===== src/rtl/usb_pkg.sv =====
// USB shared definitions: PID bytes, handshake/kind codes and CRC16 helpers.
package usb_pkg;

    // PID bytes as sent on the wire (upper nibble is the complement check)
    localparam logic [7:0] PID_DATA0 = 8'hC3;
    localparam logic [7:0] PID_DATA1 = 8'h4B;
    localparam logic [7:0] PID_ACK   = 8'hD2;
    localparam logic [7:0] PID_NAK   = 8'h5A;
    localparam logic [7:0] PID_STALL = 8'h1E;

    // Handshake response codes shared with the setup handler
    typedef enum logic [1:0] {
        hs_ack   = 2'b00,
        hs_none  = 2'b01,
        hs_nak   = 2'b10,
        hs_stall = 2'b11
    } hs_code_t;

    // Transmit request kinds
    localparam logic [1:0] KIND_ACK   = 2'b00;
    localparam logic [1:0] KIND_DATA  = 2'b01;
    localparam logic [1:0] KIND_NAK   = 2'b10;
    localparam logic [1:0] KIND_STALL = 2'b11;

    // CRC16 (x^16+x^15+x^2+1), reflected form
    localparam logic [15:0] CRC16_POLY = 16'hA001;
    localparam logic [15:0] CRC16_INIT = 16'hFFFF;

    // PID byte for a request kind; toggle picks DATA0/DATA1
    function automatic logic [7:0] pid_byte(input logic [1:0] kind, input logic toggle);
        logic [7:0] pid;
        case (kind)
            KIND_ACK:  pid = PID_ACK;
            KIND_DATA: pid = toggle ? PID_DATA1 : PID_DATA0;
            KIND_NAK:  pid = PID_NAK;
            default:   pid = PID_STALL;
        endcase
        return pid;
    endfunction

    // One byte of CRC16, LSB first
    function automatic logic [15:0] crc16_update(input logic [15:0] crc, input logic [7:0] data);
        logic [15:0] c;
        c = crc ^ {8'h00, data};
        for (int i = 0; i < 8; i++) begin
            c = c[0] ? ((c >> 1) ^ CRC16_POLY) : (c >> 1);
        end
        return c;
    endfunction

endpackage


===== src/rtl/usb_crc16.sv =====
// Byte-parallel USB CRC16 register with synchronous clear and update enable.
module usb_crc16
    import usb_pkg::*;
(
    input  logic        clk,
    input  logic        rst_n,
    input  logic        clear,
    input  logic        en,
    input  logic [7:0]  data,
    output logic [15:0] crc
);

    // CRC accumulator; clear wins over update
    always_ff @(posedge clk or negedge rst_n) begin
        if (!rst_n) begin
            crc <= CRC16_INIT;
        end else if (clear) begin
            crc <= CRC16_INIT;
        end else if (en) begin
            crc <= crc16_update(crc, data);
        end
    end

endmodule


===== src/rtl/usb_tx_packetizer.sv =====
// Control endpoint transmitter: emits handshake or DATA0/1 packets as a byte stream.
module usb_tx_packetizer
    import usb_pkg::*;
#(
    parameter int unsigned MAX_PKT = 64,
    parameter int unsigned CNT_W   = 8
) (
    input  logic             clk,
    input  logic             rst_n,
    input  logic             tx_start,
    input  logic [1:0]       tx_kind,
    input  logic             data_toggle,
    output logic             usb_send_queue_r_en,
    input  logic [7:0]       usb_send_queue_data_out,
    input  logic             usb_send_queue_empty,
    output logic [7:0]       tx_byte,
    output logic             tx_valid,
    input  logic             tx_ready,
    output logic             tx_busy,
    output logic             tx_done,
    output logic [CNT_W-1:0] tx_count
);

    localparam logic [2:0] ST_IDLE   = 3'd0;
    localparam logic [2:0] ST_PID    = 3'd1;
    localparam logic [2:0] ST_FETCH  = 3'd2;
    localparam logic [2:0] ST_WAIT   = 3'd3;
    localparam logic [2:0] ST_DATA   = 3'd4;
    localparam logic [2:0] ST_CRC_LO = 3'd5;
    localparam logic [2:0] ST_CRC_HI = 3'd6;
    localparam logic [2:0] ST_DONE   = 3'd7;

    localparam logic [CNT_W-1:0] CNT_MAX = CNT_W'(MAX_PKT);

    logic [2:0]       state, state_nxt;
    logic [1:0]       kind_q, kind_nxt;
    logic [CNT_W-1:0] cnt, cnt_nxt;
    logic [7:0]       tx_byte_nxt;
    logic             tx_valid_nxt, tx_busy_nxt, tx_done_nxt, r_en_nxt;
    logic [CNT_W-1:0] tx_count_nxt;
    logic             crc_clear, crc_en;
    logic [15:0]      crc;
    logic             accept;

    assign accept = tx_valid && tx_ready;

    usb_crc16 u_crc (
        .clk   (clk),
        .rst_n (rst_n),
        .clear (crc_clear),
        .en    (crc_en),
        .data  (usb_send_queue_data_out),
        .crc   (crc)
    );

    // State, datapath and registered outputs
    always_ff @(posedge clk or negedge rst_n) begin
        if (!rst_n) begin
            state               <= ST_IDLE;
            kind_q              <= KIND_ACK;
            cnt                 <= '0;
            tx_byte             <= 8'h00;
            tx_valid            <= 1'b0;
            tx_busy             <= 1'b0;
            tx_done             <= 1'b0;
            tx_count            <= '0;
            usb_send_queue_r_en <= 1'b0;
        end else begin
            state               <= state_nxt;
            kind_q              <= kind_nxt;
            cnt                 <= cnt_nxt;
            tx_byte             <= tx_byte_nxt;
            tx_valid            <= tx_valid_nxt;
            tx_busy             <= tx_busy_nxt;
            tx_done             <= tx_done_nxt;
            tx_count            <= tx_count_nxt;
            usb_send_queue_r_en <= r_en_nxt;
        end
    end

    // Next state and next registered outputs. The pop is decided on the edge
    // that enters ST_FETCH so r_en is high during ST_FETCH and the byte lands
    // in ST_WAIT; empty cannot reassert without our own pop, so this is safe.
    always_comb begin
        state_nxt    = state;
        kind_nxt     = kind_q;
        cnt_nxt      = cnt;
        tx_byte_nxt  = tx_byte;
        tx_valid_nxt = tx_valid;
        tx_busy_nxt  = tx_busy;
        tx_done_nxt  = 1'b0;
        tx_count_nxt = tx_count;
        r_en_nxt     = 1'b0;
        crc_clear    = 1'b0;
        crc_en       = 1'b0;

        case (state)
            ST_IDLE: begin
                if (tx_start) begin
                    state_nxt    = ST_PID;
                    kind_nxt     = tx_kind;
                    tx_byte_nxt  = pid_byte(tx_kind, data_toggle);
                    tx_valid_nxt = 1'b1;
                    tx_busy_nxt  = 1'b1;
                end
            end
            ST_PID: begin
                if (accept) begin
                    tx_valid_nxt = 1'b0;
                    if (kind_q == KIND_DATA) begin
                        cnt_nxt   = '0;
                        crc_clear = 1'b1;
                        r_en_nxt  = !usb_send_queue_empty;
                        state_nxt = ST_FETCH;
                    end else begin
                        tx_done_nxt  = 1'b1;
                        tx_busy_nxt  = 1'b0;
                        tx_count_nxt = cnt;
                        state_nxt    = ST_DONE;
                    end
                end
            end
            ST_FETCH: begin
                if (usb_send_queue_r_en) begin
                    state_nxt = ST_WAIT;
                end else begin
                    tx_byte_nxt  = ~crc[7:0];
                    tx_valid_nxt = 1'b1;
                    state_nxt    = ST_CRC_LO;
                end
            end
            ST_WAIT: begin
                tx_byte_nxt  = usb_send_queue_data_out;
                tx_valid_nxt = 1'b1;
                crc_en       = 1'b1;
                cnt_nxt      = cnt + CNT_W'(1);
                state_nxt    = ST_DATA;
            end
            ST_DATA: begin
                if (accept) begin
                    tx_valid_nxt = 1'b0;
                    r_en_nxt     = (cnt != CNT_MAX) && !usb_send_queue_empty;
                    state_nxt    = ST_FETCH;
                end
            end
            ST_CRC_LO: begin
                if (accept) begin
                    tx_byte_nxt = ~crc[15:8];
                    state_nxt   = ST_CRC_HI;
                end
            end
            ST_CRC_HI: begin
                if (accept) begin
                    tx_valid_nxt = 1'b0;
                    tx_done_nxt  = 1'b1;
                    tx_busy_nxt  = 1'b0;
                    tx_count_nxt = cnt;
                    state_nxt    = ST_DONE;
                end
            end
            ST_DONE: begin
                state_nxt = ST_IDLE;
            end
            default: begin
                state_nxt = ST_IDLE;
            end
        endcase
    end

endmodule


===== config.mk =====
export PLATFORM = ihp-sg13g2
export DESIGN_NAME = usb_tx_packetizer
export DESIGN_NICKNAME = d
export VERILOG_FILES = /design/src/rtl/usb_pkg.sv /design/src/rtl/usb_crc16.sv /design/src/rtl/usb_tx_packetizer.sv
export SDC_FILE = /design/constraint.sdc
export NUM_CORES = 1
export LEC_CHECK = 0
export BUFFER_PORTS_ARGS = -buffer_cell sg13g2_buf_2
export CAP_MARGIN = 10
export CORE_ASPECT_RATIO = 0.6
export CORE_MARGIN = 30
export CORE_UTILIZATION = 35
export CTS_CLUSTER_DIAMETER = 200
export DETAILED_ROUTE_END_ITERATION = 6
export GPL_ROUTABILITY_DRIVEN = 0
export GPL_TIMING_DRIVEN = 0
export SYNTH_ARGS = -nofsm -noshare
export SYNTH_HDL_FRONTEND = slang
export SYNTH_HIERARCHICAL = 1
export SYNTH_SLANG_ARGS = --single-unit
export TNS_END_PERCENT = 30

===== constraint.sdc =====
create_clock -name clk -period 2.1 [get_ports clk]
set_input_delay 0.21 -clock clk [delete_from_list [all_inputs] [get_ports clk]]
set_output_delay 0.21 -clock clk [all_outputs]
set_load 0.05 [all_outputs]

; ---- Yosys cells after proc, flatten, opt, wreduce, memory -nomap -nowiden
; Index checks and enable logic that the tools add are counted.
[word_totals]
regBits = 49
inputBits = 16
out_inout_bits = 20
elab_cells = 111
[op_classes]
n_addsub = 1
eq_ne = 20
mux = 50
bitwise = 11
n_reduce_logical = 19
[op_table]
columns = op, count
row1 = 2-to-1 mux 16 bit, 10
row2 = 2-to-1 mux 8 bit, 9
row3 = case mux 8 bit (2 select lines), 2
row4 = case mux 8 bit (4 select lines), 1
row5 = NOT 2 -> 3 bit, 8
row6 = case mux 3 bit (8 select lines), 1
row7 = case mux 8 bit (3 select lines), 1
row8 = 2-to-1 mux 3 bit, 7
row9 = "!= test 2 bit, second input constant", 8
row10 = NOT 8 bit, 2
row11 = XOR 16 x 8 -> 16 bit, 1
row12 = 2-to-1 mux 1 bit, 15
row13 = "== test 3 bit, second input constant", 4
row14 = AND reduction 4 bit, 3
row15 = AND reduction 5 bit, 2
row16 = "adder 8 x 1 -> 8 bit, second input constant", 1
row17 = "!= test 8 x 7 -> 1 bit, second input constant", 1
row18 = nonzero test 4 bit, 2
row19 = "== test 3 x 2 -> 1 bit, second input constant", 2
row20 = nonzero test 2 bit, 3
row21 = "== test 2 x 1 -> 1 bit, second input constant", 2
row22 = case mux 1 bit (2 select lines), 2
row23 = case mux 1 bit (4 select lines), 1
row24 = "== test 3 x 1 -> 1 bit, second input constant", 1
row25 = other kinds (11), 12

; ---- Depth between registers and ports, before layout
; Gate-level depths: netlist of the first run.
[depth]
word_depth = 19
ltp_mapped = 8
mapped_depth_nobuf = 6

; ---- Cells and area by module
; Netlist of the first run, hierarchy kept.
[by_module_without_submodules]
columns = mod, instances, cells_each, area_per_inst_um2, seq_area_each_um2
row1 = usb_tx_packetizer, 1, 210, 3479.8, 1616.6
row2 = usb_crc16, 1, 110, 1638.4, 783.8

; ---- Worst setup path before layout of the first run
; Ideal clock, no wire load.
[synth_path]
kind = flip-flop to flip-flop
from = reg tx_valid
to = reg u_crc.crc[10]
setup_ps = 124
arrival_ps = 1078
t_required_ps = 1976
setup_slack_ps = 898
path_stages_with_launch = 7
n_path_buf = 3
period_less_slack_ps = 1202
path_cell_list = dfrbpq_1 -> and2_1 -> buf_2 -> and4_1 -> buf_1 -> buf_1 -> nor2_1
[synth_via]
elab_chain_len = 4
elab_cells_between_ends = 5
classes_between = 3 x mux / 2 x reduce/logical
[synth_lines]
columns = item, line_no
row1 = start: declaration, usb_tx_packetizer.sv:17  ; output logic tx_valid,
row2 = start signal: assignment, usb_tx_packetizer.sv:73  ; tx_valid <= tx_valid_nxt;
row3 = logical AND 1 bit (*), usb_tx_packetizer.sv:45  ; assign accept = tx_valid && tx_ready;
row4 = 2-to-1 mux 1 bit (*), usb_tx_packetizer.sv:108  ; if (accept) begin
row5 = 2-to-1 mux 1 bit (*), usb_tx_packetizer.sv:97  ; case (state)
row6 = named net crc_clear, usb_tx_packetizer.sv:41  ; logic crc_clear, crc_en;
row7 = 2-to-1 mux 16 bit / nonzero test 2 bit (equally long branches), --
row8 = end signal: assignment, usb_crc16.sv:20  ; crc <= crc16_update(crc, data);
row9 = end: declaration, usb_crc16.sv:10  ; output logic [15:0] crc
; The timed path passes the listed nets; every way through them passes the cells marked *.
; A chain may end at the register's enable or synchronous reset.

; ---- Final worst setup path of the first run
[layout_path]
from = reg state[0]
to = reg u_crc.crc[12]
[layout_via]
elab_chain_len = 3
elab_cells_between_ends = 6
classes_between = 2 x eq/ne / 3 x mux / 1 x reduce/logical
[layout_lines]
columns = item, line_no
row1 = start: declaration, usb_tx_packetizer.sv:35  ; logic [2:0] state, state_nxt;
row2 = start signal: assignment, usb_tx_packetizer.sv:69  ; state <= state_nxt;
row3 = == test 3 x 1 -> 1 bit (*), usb_tx_packetizer.sv:97
row4 = 2-to-1 mux 1 bit (*), usb_tx_packetizer.sv:97
row5 = named net crc_clear, usb_tx_packetizer.sv:41
row6 = 2-to-1 mux 16 bit / nonzero test 2 bit (equally long branches), --
; Marked as above.

==> flow_metrics.tcl, run 1 <==
set metrics [dict create \
    status "completed" \
    num_rows 24 \
    reg2regPathDepth 9 \
    ctsHtreeMaxLevel 3 \
    min-delay-path-class "input pin to register" \
    worst_pin_slew_ns 0.263 \
    num_vias 2338 \
    cts_setup_buffers 0 \
    avgSynthCellArea_um2 16.0 \
    finClkSkew_ns 0.00414 \
    p_leak_nw 550 \
    yosysSeqAreaShare 0.469 \
    setup_viol 0 \
    fin_cells 392 \
    dpl.cell_count 376 \
    drt_iter0_drc 45 \
    pin_count 36 \
    cp-end-kind "register" \
    portBuffers 35 \
    detail-route-antenna-nets 0 \
    power.density_mw_per_mm2 746 \
    metal2Wirelength_um 4450 \
    antenna_found_initial 0 \
    cts.sinks 49 \
    wl_per_cell_um 27.2 \
    wl_metal4_um 33 \
    synth_area_mm2 0.00512 \
    grt_pass1_vias 2573 \
    n_fill_cell 867 \
    rsz0062_at_grt "no" \
    post-route-period-util 0.862 \
    fin_setup_tns_ns 0 \
    antennaDiodeCount 0 \
    drc 0 \
    grt_use_metal4 0 \
    grt_max_degree 9 \
    ys_warn_count 4 \
    grt-busiest-layer "Metal3" \
    crit_path_end "u_crc/crc[12]" \
    hpwl_um 8560 \
    clkTransAtPathRegs_ns 0.03 \
    path_depth 9 \
    nets 403 \
    cap_violations 0 \
    clock_path_buffers 2 \
    post_synth_inst_count 320 \
    insertion_delay_ns 0.18 \
    first_pass_iters 4 \
    cpMostUsedCell "buf_1" \
    ys_ff_latch 49 \
    cp-startpoint "state[0]" \
    grt_usage 0.0431 \
    coreArea_mm2 0.0141 \
    use_metal2 0.0783 \
    syn_nets 336 \
    via_per_inst 5.96 \
    synth_cell_type_count 30 \
    initial_core_util 0.363 \
    cts_tree "built" \
    crit_slowest_cell "dfrbpq_1" \
    cp_num_buf_inv 7 \
    path_max_fanout 8 \
    cpLargestDelayFamily "buffers and inverters" \
    cts-root-buf "buf_8" \
    slew_headroom 0.895 \
    regToRegEndpoint "u_crc/crc[12]" \
    grt_first_pass_wirelength_um 16300 \
    die_h_um 154 \
    crit_chain "buf_8, buf_1, buf_1, buf_1, and4_1, buf_1, buf_1, buf_1, nor2_1" \
    startpoint_type "register" \
    hold_viol 0 \
    hold_buffers 0 \
    rr_startpoint "state[0]" \
    critical_path_class "register to register" \
    clock.fmax_mhz 553 \
    grt_overflow 0 \
    die_w_um 216 \
    route.metal3.wl_um 6170 \
    finalPower_mw 4.36 \
    die-area_mm2 0.0332 \
    max-vdd-ir-drop_mv 7.75 \
    tapCellCount 0 \
    required_ns 2.15 \
    r2r_setup_slack_ns 0.29 \
    ctsResizeCount 0 \
    numCtsBuffers 9 \
    wl_um 10700 \
    syn_to_final_growth_pct 14.1 \
    drive_above_1_share 0.153 \
    use_metal3 0.0919 \
    max_stage_delay_ns 0.27 \
    cp.arrival_ns 1.86 \
    drv_slew 0 \
    fin_crit_ns 1.81 \
    fanout_violations 0 \
]
## sequential cells by signal, indices dropped and copies added (netlist names)
signal and count:
u_crc/crc 16, cnt 8, tx_byte 8, tx_count 8, state 3, kind_q 2, tx_busy 1, tx_done 1
tx_valid 1, usb_send_queue_r_en 1
## cells in the mapped netlist
library cell  instances  share of area
dfrbpq_1             49           0.47
nor2_1               36          0.051
inv_1                27          0.029
mux2_1               20          0.071
nand3_1              20          0.035
o21ai_1              20          0.035
xnor2_1              20          0.057
a21oi_1              19          0.034
nand2_1              18          0.026
and2_1               13          0.023
nor3_1               10          0.018
nand2b_1              8          0.014
buf_1                 6         0.0085
nor2b_1               6          0.011
or2_1                 6          0.011
a22oi_1               5          0.011
buf_4                 5          0.014
a21o_1                4         0.0099
nand3b_1              4         0.0099
or3_1                 4         0.0099
and4_1                3         0.0085
buf_2                 3         0.0053
buf_8                 3          0.014
nand4_1               2         0.0043
nor2b_2               2         0.0050
nor4_1                2         0.0043
xor2_1                2         0.0057
a21oi_2               1         0.0028
inv_2                 1         0.0014
or4_2                 1         0.0032
## cell usage in the layout (no fill, tap or decap), types with 3 or more instances in the layout
cell type  instances
nor3_1            10
buf_2             38
xnor2_1           20
mux2_1            20
nor2b_1            6
nand3_1           20
a21o_1             4
dfrbpq_1          49
buf_1             27
or3_1              4
a21oi_1           19
buf_4              5
nand3b_1           4
nand2_1           18
inv_1             34
buf_8             12
nand2b_1           8
o21ai_1           20
and2_1            13
a22oi_1            5
and4_1             3
or2_1              6
nor2_1            36
## how the worst min path moves through the flow
stage,startpoint,endpoint,slack (ns),depth (start not counted)
after detailed placement,u_crc/crc[12],u_crc/crc[4],0.29,2
final,usb_send_queue_empty,usb_send_queue_r_en,0.16,2
after CTS,usb_send_queue_empty,usb_send_queue_r_en,0.15,2
after global placement,u_crc/crc[12],u_crc/crc[4],0.28,2
after floorplan,usb_send_queue_empty,usb_send_queue_r_en,0.27,1
after global routing,usb_send_queue_empty,usb_send_queue_r_en,0.15,2
## final cells by class
type                            instances  area (µm²)  area share
Clock buffer                            9         212      0.0364
Multi-Input combinational cell        226        2350       0.402
Clock inverter                          7        38.1     0.00653
Timing Repair Buffer                   56         470      0.0805
Buffer                                 17         214      0.0367
Sequential cell                        49        2400       0.411
Inverter                               28         154      0.0264
## logic make-up after synthesis
logic type / synth area share
and+or+nand+nor: 0.233
AOI/OAI and AO/OA: 0.0925
DFF: 0.469
buffers and inverters: 0.0720
xor gates and xnor gates: 0.0624
muxes: 0.0709
## report_power, final
part	total, mW	switching (mW)	internal, mW
logic	1.77	1.01	0.758
registers	2.01	0.196	1.82
clock network	0.573	0.247	0.325
## per-layer routing
metal	vias to the layer above	share of wire
Metal4	0	0.0031
Metal1	1242	-
Metal2	1084	0.42
Metal5	-	0
Metal3	12	0.58
## stage by stage
stage | util | hold WS [ns] | cell area [µm²] | worst slack (ns)
after floorplan | - | 0.271 | 5120 | 0.898
after global placement | 0.385 | 0.282 | 5440 | 0.675
after detailed placement | 0.396 | 0.289 | 5590 | 0.292
after CTS | 0.414 | 0.154 | 5840 | 0.279
after global routing | 0.414 | 0.146 | 5840 | 0.154
final | 0.414 | 0.162 | 5840 | 0.290
## worst register-to-register path, stage by stage (launching register included)
cell and delay [ns]:
dfrbpq_1 0.27, buf_8 0.12, buf_1 0.18, buf_1 0.15
buf_1 0.17, and4_1 0.18, buf_1 0.18, buf_1 0.15
buf_1 0.20, nor2_1 0.09
No activity file was read; power rests on OpenSTA's default activity.
==> inputs of run 2 (changes only) <==
PLACE_DENSITY_LB_ADDON = 0.1   (was not set)
==> flow_metrics.tcl, run 2 (synthesis results as in run 1) <==
set metrics [dict create \
    drc 0 \
    die_h_um 154 \
    cpMostUsedCell "buf_1" \
    portBuffers 35 \
    ctsHtreeMaxLevel 3 \
    via_per_inst 6.02 \
    syn_to_final_growth_pct 14.1 \
    internal_power_mw 2.90 \
    timing.final.ws_setup_ns 0.244 \
    ctsResizeCount 0 \
    layout.area.seq_mm2 0.00240 \
    post-route-period-util 0.884 \
    power_frac_clock 0.132 \
    finClkSkew_ns 0.00470 \
    required_ns 2.16 \
    num_rows 24 \
    dp_slack_ns 0.278 \
    fin_crit_ns 1.86 \
    most-common-layout-cells "49 x dfrbpq_1, 38 x buf_2, 36 x nor2_1" \
    cpLargestDelayFamily "buffers and inverters" \
    cts_setup_buffers 0 \
    wl_per_cell_um 28.7 \
    power.switching_mw 1.47 \
    first_pass_iters 4 \
    power.density_mw_per_mm2 749 \
    switching_share 0.337 \
    cp_num_buf_inv 7 \
    grt_usage 0.0463 \
    coreArea_mm2 0.0141 \
    reg2regPathDepth 9 \
    pwr-share-seq 0.460 \
    pin_count 36 \
    drt_iter0_drc 124 \
    fin_setup_tns_ns 0 \
    die-area_mm2 0.0332 \
    numCtsBuffers 9 \
    path_max_fanout 8 \
    antennaDiodeCount 0 \
    startpoint_type "register" \
    grt_pass1_vias 2597 \
    top_register "u_crc/crc" \
    nets 403 \
    rsz0062_at_grt "no" \
    status "completed" \
    clock_path_buffers 2 \
    min-delay-path-class "input pin to register" \
    clkTransAtPathRegs_ns 0.03 \
    grt_max_degree 9 \
    holdPathStages 2 \
    cp-end-kind "register" \
    tapCellCount 0 \
    wl_um 11300 \
    p_leak_nw 542 \
    final_common_cell "dfrbpq_1" \
    grt_overflow 0 \
    comb_power_share 0.409 \
    hold_buffers 0 \
    clock.fmax_mhz 539 \
    insertion_delay_ns 0.18 \
    cp.arrival_ns 1.91 \
    hpwl_um 9010 \
    worst_pin_slew_ns 0.255 \
    slew_headroom 0.898 \
    largest_register_ffs 16 \
    multi_input_area_mm2 0.00235 \
    num_vias 2360 \
    n_fill_cell 905 \
    setup_viol 0 \
    cts-root-buf "buf_8" \
    hold_viol 0 \
    detail-route-antenna-nets 0 \
    cap_violations 0 \
    fanout_violations 0 \
    initial_core_util 0.363 \
    max_stage_delay_ns 0.28 \
    critical_path_class "register to register" \
    path_depth 9 \
    cts.sinks 49 \
    die_w_um 216 \
    drv_slew 0 \
    cts_tree "built" \
    antenna_found_initial 0 \
    max-vdd-ir-drop_mv 6.53 \
    crit_chain "buf_8, buf_1, buf_1, buf_1, and4_1, buf_1, buf_1, buf_1, nor2_1" \
    crit_slowest_cell "dfrbpq_1" \
    grt_first_pass_wirelength_um 17100 \
    drive_above_1_share 0.153 \
]
==> run 2: cell counts in the layout (fill, tap and decap cells not counted) <==
Identical to the previous run, type by type.
==> run 2: area by class of cell <==
cell class / instances / share of cell area
plain buffers: 17 / 0.0367
clock buffers: 9 / 0.0364
clock inverters: 7 / 0.00653
inverters: 28 / 0.0264
multi-input cells: 226 / 0.402
flip-flops and latches: 49 / 0.411
repair buffers: 56 / 0.0805
==> run 2: stage by stage <==
| step | std cells | area, µm² | power [mW] | util | hold WS (ns) |
|---|---|---|---|---|---|
| final | 392 | 5840 | 4.37 | 0.414 | 0.158 |
| after global placement | 355 | 5440 | 3.78 | 0.385 | 0.285 |
| after CTS | 392 | 5840 | 4.41 | 0.414 | 0.146 |
| after floorplan | 320 | 5120 | 3.31 | - | 0.271 |
| after global routing | 392 | 5840 | 4.64 | 0.414 | 0.136 |
| after detailed placement | 376 | 5590 | 3.83 | 0.396 | 0.288 |
==> run 2: per-layer routing <==
metal / vias up / GRT usage / routed length (µm)
Metal5: - / 0 / 0
Metal1: 1243 / - / -
Metal2: 1101 / 0.0883 / 4820
Metal3: 16 / 0.0954 / 6390
Metal4: 0 / 0 / 57
==> run 2: path summary, 6_finish.rpt <==
kind | start | end | slack, ns
worst max-delay path | state[0] | u_crc/crc[11] | 0.24
max in group asynchronous | rst_n | tx_count[1] | 1.12
worst min register to register | u_crc/crc[11] | u_crc/crc[3] | 0.30
worst min-delay path | usb_send_queue_empty | usb_send_queue_r_en | 0.16
worst max register to register | state[0] | u_crc/crc[11] | 0.24
min in group asynchronous | rst_n | u_crc/crc[2] | 0.39
==> run 2: power groups by stage <==
| stage | Combinational (mW) | Clock [mW] | Sequential, mW |
|---|---|---|---|
| 2_1_floorplan | 1.09 | 0 | 2.22 |
| 3_3_place_gp | 1.76 | 0 | 2.02 |
| 3_5_place_dp | 1.81 | 0 | 2.03 |
| 4_1_cts | 1.81 | 0.588 | 2.02 |
| 5_1_grt | 1.97 | 0.621 | 2.05 |
| 6_report | 1.79 | 0.576 | 2.01 |
==> inputs of run 3 (changes only) <==
GPL_ROUTABILITY_DRIVEN = not set   (was 0)
SKIP_LAST_GASP = 1   (was not set)
SYNTH_HIERARCHICAL = not set   (was 1)
==> flow_metrics.tcl, run 3 <==
set metrics [dict create \
    wl_per_cell_um 29.9 \
    drv_slew 0 \
    nets 336 \
    power_frac_clock 0.136 \
    fin_cells 325 \
    cp.arrival_ns 1.81 \
    top_register "u_crc.crc" \
    drc 0 \
    pin_count 36 \
    yosys-top-cells-area "dfrbpq_1 52%, mux2_1 9.9%, xnor2_1 5.1%" \
    tapCellCount 0 \
    startpoint_type "register" \
    critical_path_class "register to register" \
    drt_iter0_drc 58 \
    grt_max_degree 9 \
    hold_buffers 0 \
    pwr-share-seq 0.482 \
    yosysTopAreaCellShare 0.524 \
    synth_common_cells "49 x dfrbpq_1, 25 x mux2_1, 25 x o21ai_1" \
    timing.final.ws_setup_ns 0.332 \
    holdWs_ns 0.157 \
    rsz0062_at_grt "no" \
    p_leak_nw 493 \
    syn_to_final_growth_pct 15.7 \
    die_h_um 149 \
    initial_core_util 0.358 \
    portBuffers 35 \
    synth_cell_type_count 27 \
    max-vdd-ir-drop_mv 8.63 \
    num_vias 1994 \
    cts_setup_buffers 0 \
    final_common_cell "dfrbpq_1" \
    ys_ff_latch 49 \
    comb_power_share 0.383 \
    path_max_fanout 8 \
    wl_um 9720 \
    setup_viol 0 \
    required_ns 2.15 \
    synth_xor_area_frac 0.0824 \
    synth_top_area_cell "dfrbpq_1" \
    ctsResizeCount 0 \
    most-common-layout-cells "49 x dfrbpq_1, 38 x buf_2, 30 x buf_1" \
    dp_slack_ns 0.370 \
    cp-end-kind "register" \
    post_synth_inst_count 253 \
    status "completed" \
    dpl.cell_count 309 \
    die-area_mm2 0.0309 \
    power.switching_mw 1.40 \
    numCtsBuffers 9 \
    die_w_um 208 \
    largest_register_ffs 16 \
    detail-route-antenna-nets 0 \
    fin_setup_tns_ns 0 \
    avgSynthCellArea_um2 18.1 \
    antenna_found_initial 0 \
    fanout_violations 0 \
    first_pass_iters 4 \
    cap_violations 0 \
    num_rows 23 \
    min-delay-path-class "input pin to register" \
    grt_overflow 0 \
    ctsHtreeMaxLevel 3 \
    synth.most_common_cell "dfrbpq_1" \
    grt_first_pass_wirelength_um 14500 \
    hpwl_um 7620 \
    worst_pin_slew_ns 0.433 \
    syn_nets 269 \
    drive_above_1_share 0.154 \
    synth_area_mm2 0.00458 \
    ys_warn_count 1 \
    fin_crit_ns 1.77 \
    power.density_mw_per_mm2 799 \
    synth-simple-area-share 0.137 \
    post-route-period-util 0.842 \
    clock_path_buffers 2 \
    grt_pass1_vias 2184 \
    via_per_inst 6.14 \
    cts_tree "built" \
    slew_headroom 0.827 \
    gp_congestion 0.491 \
    yosysSeqAreaShare 0.524 \
    antennaDiodeCount 0 \
    clkTransAtPathRegs_ns 0.03 \
    synthMuxAreaShare 0.0990 \
    finClkSkew_ns 0.00352 \
    internal_power_mw 2.84 \
    synth_compound_area_frac 0.117 \
    hold_viol 0 \
    switching_share 0.330 \
    cts-root-buf "buf_8" \
    cts.sinks 49 \
    clock.fmax_mhz 566 \
    coreArea_mm2 0.0128 \
    grt_usage 0.0434 \
    synth_comb_area_leader "simple AND/OR/NAND/NOR gates" \
    insertion_delay_ns 0.18 \
    synth_flop_cell "dfrbpq_1" \
]
==> run 3: kinds of logic (layout without fill, tap and decap cells) <==
group           Yosys count  in the layout
flops                    49             49
mux                      25             25
simple gates             73             73
xor+xnor                 26             26
buf+inv                  26             98
compound gates           54             54
==> run 3: final timing paths <==
kind	slack, ns	cells after the start	endpoint	startpoint
worst min-delay path	0.16	2	usb_send_queue_r_en	usb_send_queue_empty
worst min register to register	0.29	2	tx_busy	tx_busy
worst max-delay path	0.33	8	u_crc.crc[15]	state[0]
worst max register to register	0.33	8	u_crc.crc[15]	state[0]
min in group asynchronous	0.42	2	tx_valid	rst_n
max in group asynchronous	1.16	4	kind_q[0]	rst_n
==> run 3: layout make-up <==
class | instances | area [µm²]
buffer | 13 | 116
clock buffer | 9 | 212
clock inverter | 7 | 38.1
fill | 812 | 7510
inverter | 13 | 70.8
multi-input combinational | 178 | 1990
sequential | 49 | 2400
timing repair buffer | 56 | 470
==> run 3: stage by stage <==
| step | utilization | area, µm² | power, mW |
|---|---|---|---|
| after floorplan | - | 4580 | 3.20 |
| final | 0.414 | 5300 | 4.24 |
| after detailed placement | 0.394 | 5050 | 3.68 |
| after CTS | 0.414 | 5300 | 4.26 |
| after global placement | 0.382 | 4900 | 3.64 |
| after global routing | 0.414 | 5300 | 4.46 |
==> run 3: power by group through the flow <==
stage	sequential, mW	clock, mW	combinational (mW)
floorplan	2.26	0	0.946
global placement	2.05	0	1.59
detailed placement	2.05	0	1.62
CTS	2.04	0.581	1.63
global route	2.08	0.615	1.77
finish	2.04	0.576	1.62
==> run 3: metal layers <==
metal | vias to the layer above | routed length [µm] | GRT usage
Metal1 | 1051 | - | -
Metal2 | 925 | 4220 | 0.0848
Metal3 | 18 | 5410 | 0.0880
Metal4 | 0 | 93 | 0
Metal5 | - | 0 | 0
==> run 3: worst max-delay path, cell delays in order, from the launching register on <==
cell and delay [ns]:
dfrbpq_1 0.23, buf_2 0.12, buf_1 0.24, buf_1 0.18
buf_1 0.22, nand2_1 0.18, buf_1 0.14, buf_1 0.19
o21ai_1 0.14
